$ cat src/rtl/add_arbiter_pkg.sv
// Shared types and widths for the two-requester arbitrated adder.
// The state encoding is fixed so that res_valid is simply the state bit.
package add_arbiter_pkg;

    localparam int DATA_W = 32;
    localparam int CNT_W  = 8;

    typedef enum logic {
        IDLE   = 1'b0,
        RESULT = 1'b1
    } state_t;

endpackage

$ cat src/rtl/add_arbiter_fadder32.sv
// 32-bit full adder: {cout,sum} = a + b + cin, carry out of bit 31 kept.
module fadder32
    import add_arbiter_pkg::*;
(
    input  logic [DATA_W-1:0] a,
    input  logic [DATA_W-1:0] b,
    input  logic              cin,
    output logic [DATA_W-1:0] sum,
    output logic              cout
);

    logic [DATA_W:0] full_sum;

    assign full_sum = {1'b0, a} + {1'b0, b} + {{DATA_W{1'b0}}, cin};
    assign sum      = full_sum[DATA_W-1:0];
    assign cout     = full_sum[DATA_W];

endmodule

$ cat src/rtl/add_arbiter.sv
// Two requesters share one adder; one registered result slot with valid/ready
// handshake, round-robin or fixed-priority grant, and an accepted-result counter.
module add_arbiter
    import add_arbiter_pkg::*;
#(
    parameter bit RR_EN = 1'b1
) (
    input  logic              clk,
    input  logic              rst_n,
    input  logic              req0,
    input  logic              req1,
    input  logic [DATA_W-1:0] a0,
    input  logic [DATA_W-1:0] b0,
    input  logic [DATA_W-1:0] a1,
    input  logic [DATA_W-1:0] b1,
    input  logic              cin0,
    input  logic              cin1,
    output logic              gnt0,
    output logic              gnt1,
    output logic              res_valid,
    input  logic              res_ready,
    output logic              res_id,
    output logic [DATA_W-1:0] res_sum,
    output logic              res_cout,
    output logic [CNT_W-1:0]  done_cnt
);

    state_t             state_reg, state_next;
    logic               last_id_reg;
    logic               id_reg;
    logic [DATA_W-1:0]  sum_reg;
    logic               cout_reg;
    logic [CNT_W-1:0]   done_cnt_reg;

    logic               slot_free;
    logic               grant;
    logic               sel;
    logic [DATA_W-1:0]  op_a, op_b;
    logic               op_cin;
    logic [DATA_W-1:0]  add_sum;
    logic               add_cout;

    // The slot is free when empty, or when its current result leaves this cycle.
    assign slot_free = (state_reg == IDLE) || res_ready;
    assign res_valid = (state_reg == RESULT);

    always_comb begin
        gnt0 = 1'b0;
        gnt1 = 1'b0;
        if (rst_n && slot_free) begin
            if (req0 && req1) begin
                if (RR_EN && (last_id_reg == 1'b0))
                    gnt1 = 1'b1;
                else
                    gnt0 = 1'b1;
            end else if (req0) begin
                gnt0 = 1'b1;
            end else if (req1) begin
                gnt1 = 1'b1;
            end
        end
    end

    assign grant  = gnt0 | gnt1;
    assign sel    = gnt1;
    assign op_a   = sel ? a1   : a0;
    assign op_b   = sel ? b1   : b0;
    assign op_cin = sel ? cin1 : cin0;

    fadder32 u_fadder32 (
        .a    (op_a),
        .b    (op_b),
        .cin  (op_cin),
        .sum  (add_sum),
        .cout (add_cout)
    );

    always_comb begin
        state_next = state_reg;
        if (grant)
            state_next = RESULT;
        else if ((state_reg == RESULT) && res_ready)
            state_next = IDLE;
    end

    always_ff @(posedge clk) begin
        if (!rst_n) begin
            state_reg    <= IDLE;
            last_id_reg  <= 1'b1;
            id_reg       <= 1'b0;
            sum_reg      <= '0;
            cout_reg     <= 1'b0;
            done_cnt_reg <= '0;
        end else begin
            state_reg <= state_next;
            if (grant) begin
                sum_reg     <= add_sum;
                cout_reg    <= add_cout;
                id_reg      <= sel;
                last_id_reg <= sel;
            end
            if (res_valid && res_ready)
                done_cnt_reg <= done_cnt_reg + CNT_W'(1);
        end
    end

    assign res_id   = id_reg;
    assign res_sum  = sum_reg;
    assign res_cout = cout_reg;
    assign done_cnt = done_cnt_reg;

endmodule

$ cat config.mk
export PLATFORM = asap7
export DESIGN_NAME = add_arbiter
export DESIGN_NICKNAME = d
export VERILOG_FILES = /design/src/rtl/add_arbiter_pkg.sv /design/src/rtl/add_arbiter_fadder32.sv /design/src/rtl/add_arbiter.sv
export SDC_FILE = /design/constraint.sdc
export NUM_CORES = 1
export LEC_CHECK = 0
export BUFFER_PORTS_ARGS = -buffer_cell BUFx3_ASAP7_75t_R
export CAP_MARGIN = 30
export CORE_AREA = 2.5 2.5 21.2 12.1
export CORNER = TC
export DETAILED_ROUTE_END_ITERATION = 7
export DIE_AREA = 0 0 23.7 14.6
export GPL_TIMING_DRIVEN = 0
export PLACE_DENSITY = 0.77
export SYNTH_ARGS = -nofsm -noshare
export SYNTH_HDL_FRONTEND = slang
export SYNTH_SLANG_ARGS = --single-unit
export TNS_END_PERCENT = 1
$ cat constraint.sdc
# times in ps, capacitances in fF
create_clock -name clk -period 2000 [get_ports clk]
set_input_delay 200 -clock clk [delete_from_list [all_inputs] [get_ports clk]]
set_output_delay 200 -clock clk [all_outputs]
set_load 2 [all_outputs]
== Word-level counts from Yosys, hierarchy flattened ==
Index checks and enable logic that the tools add are counted.

* Flip-flop bits (word level): 44
* Output and inout bits: 45

* $add $sub $neg: 3
* Mux-type cells: 14
* Bitwise logic cells: 2
* Reductions and logical operators: 5

{| class="wikitable"
|+ Operators with widths
! cell !! count
|-
| 32-bit two-way mux || 2
|-
| 32-bit by 32-bit adder with 33-bit output || 1
|-
| 33-bit by 1-bit adder with 33-bit output || 1
|-
| 1-bit two-way mux || 12
|-
| 8-bit by 1-bit adder with 8-bit output, second input constant || 1
|-
| 1-bit logical AND || 3
|-
| 2-bit nonzero test || 1
|-
| 1-bit logical OR || 1
|-
| 1-bit NOT || 1
|-
| 1-bit bitwise OR || 1
|}

== Logic depth before layout (Yosys ltp) ==
* Depth in word-level cells: 7
* Mapped depth: 21
* Mapped depth without buffers: 16

== Modules after synthesis ==
A second synthesis with hierarchy kept.

* Cell total of the unflattened synthesis: 621
* Area, all modules: 70.786 um2

{| class="wikitable"
|+ By module, submodules not included
! module !! instances !! cells each !! area an instance (um2) !! sequential area each (um2)
|-
| add_arbiter || 1 || 353 || 39.351 || 12.830
|-
| fadder32 || 1 || 268 || 31.434 || 0.000
|}

== Worst setup path after synthesis ==
No wires, ideal clock.

* Path kind: in2reg
* Start: input port rst_n
* End: register sum_reg[26], in the netlist res_sum[26]
* Arrival: 832.0 ps
* Data required time: 1993.6 ps
* Setup slack: 1161.6 ps
* Stages on the path: 21
* Path through: BUFx4f > OAI21x1 > AO211x2 > INVx3 > BUFx2 > BUFx2 > BUFx2 > BUFx2 > AND2x2 > AO21x1 > FAx1 > INVx1 > FAx1 > OR3x1 > OA211x2 > OA211x2 > OA221x2 > OA211x2 > OA31x2 > OA211x2 > AO221x1

* Longest elaborated chain between the ends: 5
* Elaborated cells between the ends (all ways): 9
* Those cells by class: 2 x add/sub; 5 x mux; 1 x bitwise; 1 x reduce/logical

{| class="wikitable"
|+ RTL lines
! item !! line !! RTL
|-
| from (decl) || add_arbiter.sv:9 || <nowiki>input logic rst_n,</nowiki>
|-
| 1-bit logical AND (*) || add_arbiter.sv:50 || <nowiki>if (rst_n && slot_free) begin</nowiki>
|-
| 1-bit two-way mux (*) || add_arbiter.sv:50 ||
|-
| net gnt1 || add_arbiter.sv:19 || <nowiki>output logic gnt1,</nowiki>
|-
| 32-bit two-way mux (on tied branches) || add_arbiter.sv:66, add_arbiter.sv:67 ||
|-
| 32-bit by 32-bit adder with 33-bit output || add_arbiter_fadder32.sv:14 || <nowiki>assign full_sum = {1'b0, a} + {1'b0, b} + {{DATA_W{1'b0}}, cin};</nowiki>
|-
| 33-bit by 1-bit adder with 33-bit output || add_arbiter_fadder32.sv:14 ||
|-
| to (signal assigned) || add_arbiter.sv:97 || <nowiki>sum_reg <= add_sum;</nowiki>
|-
| to (decl) || add_arbiter.sv:31 || <nowiki>logic [DATA_W-1:0] sum_reg;</nowiki>
|}

The timed path passes the listed nets; every way through them passes the cells marked *.
A chain may end at the register's enable or synchronous reset.

== Worst setup path in the final report ==
* Start: input port rst_n
* End: register sum_reg[26], in the netlist res_sum[26]

* Longest elaborated chain between the ends: 5
* Elaborated cells between the ends (all ways): 9
* Those cells by class: 2 x add/sub; 5 x mux; 1 x bitwise; 1 x reduce/logical

{| class="wikitable"
|+ RTL lines
! item !! line
|-
| 1-bit logical AND || add_arbiter.sv:50
|-
| 1-bit two-way mux || add_arbiter.sv:50
|-
| 32-bit two-way mux (on tied branches) || add_arbiter.sv:66, add_arbiter.sv:67
|-
| 32-bit by 32-bit adder with 33-bit output || add_arbiter_fadder32.sv:14
|-
| 33-bit by 1-bit adder with 33-bit output || add_arbiter_fadder32.sv:14
|}

Several ways; a longest one is shown, not always the timed one.

==> results.cfg <==
[status]
status = completed

[timing]
fmax_ghz = 1.14
fin_crit_ps = 874
fin_crit_sh_pct = 43.7
worst_pin_slew_ps = 72.2
maxSlewViolCount = 0
hold_violations = 0
worst_slack_ps = 1126
rsz0062_at_grt = false
setup_viol_count_final = 0
fin_worst_skew_ps = 4.27
fin_setup_tns_ps = 0
slew-limit-headroom_pct = 77.4

[job]
drv_cap = 0

[synthesis]
ys.flop_type = DFFHQNx1
synth_cell_types = 38
synth_fp_nets = 914
synth_area_um2 = 87.6
synth_comb_area_leader = simple AND/OR/NAND/NOR gates
ys_warn_count = 1
synth_area_per_cell_um2 = 0.113
synth_compound_area_share_pct = 27.0
ys_seq_area_share_pct = 14.7
synthArstFlopShare_pct = 0
synthAdderAreaFrac_pct = 4.21
ys_ff_latch = 44
yosys.area_share.xor_xnor_pct = 15.4
synthSimpleGateAreaFrac_pct = 32.2
syn_inst = 777

[power]
p_leak_nw = 95.0
powerDensity_nw_per_um2 = 1180
p_total_w = 0.000125
irDropWorstVdd_mv = 0.479

[route]
dr_wl_m3_um = 1060
antenna_left = 0
routed_wl_um = 2630
wire_per_inst_um = 2.55
m2_length_um = 930
via_per_inst = 7.59
vias = 7821
wl_m4_um = 362
route.detailed.drc = 0
drt_iter0_drc = 180
firstDrtPassIters = 5

[clock_tree]
cts.sinks = 44
cts-hold-fix-buffers = 0
path_clk_slew_ps = 26
htree_levels = 2
ctsRootBufferMaster = BUFx4
cts_made_buffers = 5
tritoncts = built
post_cts_resized = 0
clockBufferDepth = 2
postCtsSetupBuffers = 0
insertion_delay_ps = 57

[grt]
grt_first_pass_wirelength_um = 3870
grt_max_degree = 14
grt_usage_pct = 8.80
grt_pass1_vias = 7262
grt_overflow = 0

[finish]
fin_cells = 1031
ff_latch_area_um2 = 12.8
utilization_pct = 62.1
final_cell_mix = BUFx3 (179), AND2x2 (118), AO21x1 (81), INVx1 (68), XNOR2x2 (60)
nFillCells = 961
syn2layout_area_growth_pct = 21.2
final_common_cell = BUFx3
antenna_cells = 0
largest_reg_flops = 32
multiInputGateArea_um2 = 69.1
drive_gt1_share_pct = 56.1
fin_nets = 1099

[critical_path]
critPathRequiredTime_ps = 2054
start_kind = input port
timing.rr.start = res_valid
r2r_slack_ps = 1213
critPathArrivalTime_ps = 928
r2r_end = res_sum[26]
crit_type = in2reg
critPathMaxFanout = 10
reg2reg_depth = 20
end_kind = register

[floorplanning]
io-pin-count = 180
die_w_um = 23.7
core_area_um2 = 171
fp-row-count = 34
dieArea_um2 = 346
die_h_um = 14.6
start_util_pct = 51.2

[worst_hold_path]
hp-class = reg2reg
hp-start = res_cout
whs_path_depth = 1
hold_end = res_cout

[placed_design]
dpl.hpwl_um = 2300
place_inst = 1023
post-place-ws_ps = 1075
io_buffers = 178
gp_congestion = 0.619
==> critical path, stage by stage <==
cell	delay (ps)
BUFx4f	17
OAI21x1	15
AO211x2	44
INVx3	22
BUFx2	43
BUFx2	51
BUFx2	48
BUFx2	44
AND2x2	28
AO21x1	21
FAx1	22
INVx1	26
FAx1	39
OR3x1	37
OA211x2	40
OA211x2	41
OA221x2	39
OA211x2	39
OA31x2	32
OA211x2	33
AO221x1	31
==> synth_stat cells (18+ instances only) <==
cell	number	area (µm²)
OA211x2	40	4.67
OA21x2	22	2.25
DFFHQNx1	44	12.8
NOR2x1	18	1.57
NAND2x1	55	4.81
XNOR2x2	60	9.62
AO21x1	81	7.09
MAJx2	25	3.28
OR3x1	45	3.94
BUFx2	31	2.26
AND3x1	36	3.15
AND2x2	118	10.3
XOR2x2	24	3.85
AOI21x1	18	2.10
INVx1	68	2.97
==> worst max path at each step <==
stage / from / endpoint / depth (start not counted)
3_5_place_dp: rst_n / res_sum[26] / 21
2_1_floorplan: rst_n / res_sum[26] / 21
5_1_grt: rst_n / res_sum[26] / 21
3_3_place_gp: rst_n / res_sum[26] / 21
6_report: rst_n / res_sum[26] / 21
4_1_cts: rst_n / res_sum[26] / 21
==> power by group <==
part	leakage [nW]	switching (W)	internal, W	total, W
combinational	83.7	0.0000349	0.0000401	0.0000750
sequential	9.87	0.00000105	0.0000307	0.0000318
clock	1.35	0.00000840	0.00000962	0.0000180
==> per-stage QoR <==
stage	hold slack (ps)	area, µm²
2_1_floorplan	58.6	87.6
3_5_place_dp	61.7	105
6_report	63.4	106
3_3_place_gp	62.5	105
4_1_cts	62.8	106
5_1_grt	64.4	106
==> cell families after synthesis <==
family,after synthesis
simple gates,313
compound gates,206
buf+inv,103
xor+xnor,84
flops,44
fa+ha+maj,27
==> metal layers <==
metal / track usage (%) / share of wire [%]
M3: 15.4 / 40
M4: 3.79 / 14
M5: 5.48 / 10
M7: 0 / 0
M6: 0 / 0
M2: 18.7 / 35
==> final cells by class <==
cell class	count	area share, %
flip-flops and latches	44	12.1
clock buffers	8	0.975
repair buffers	178	14.7
multi-input cells	630	65.1
inverters	69	2.87
plain buffers	34	2.46
well taps	68	1.87
(Power assumes the default switching activity.)
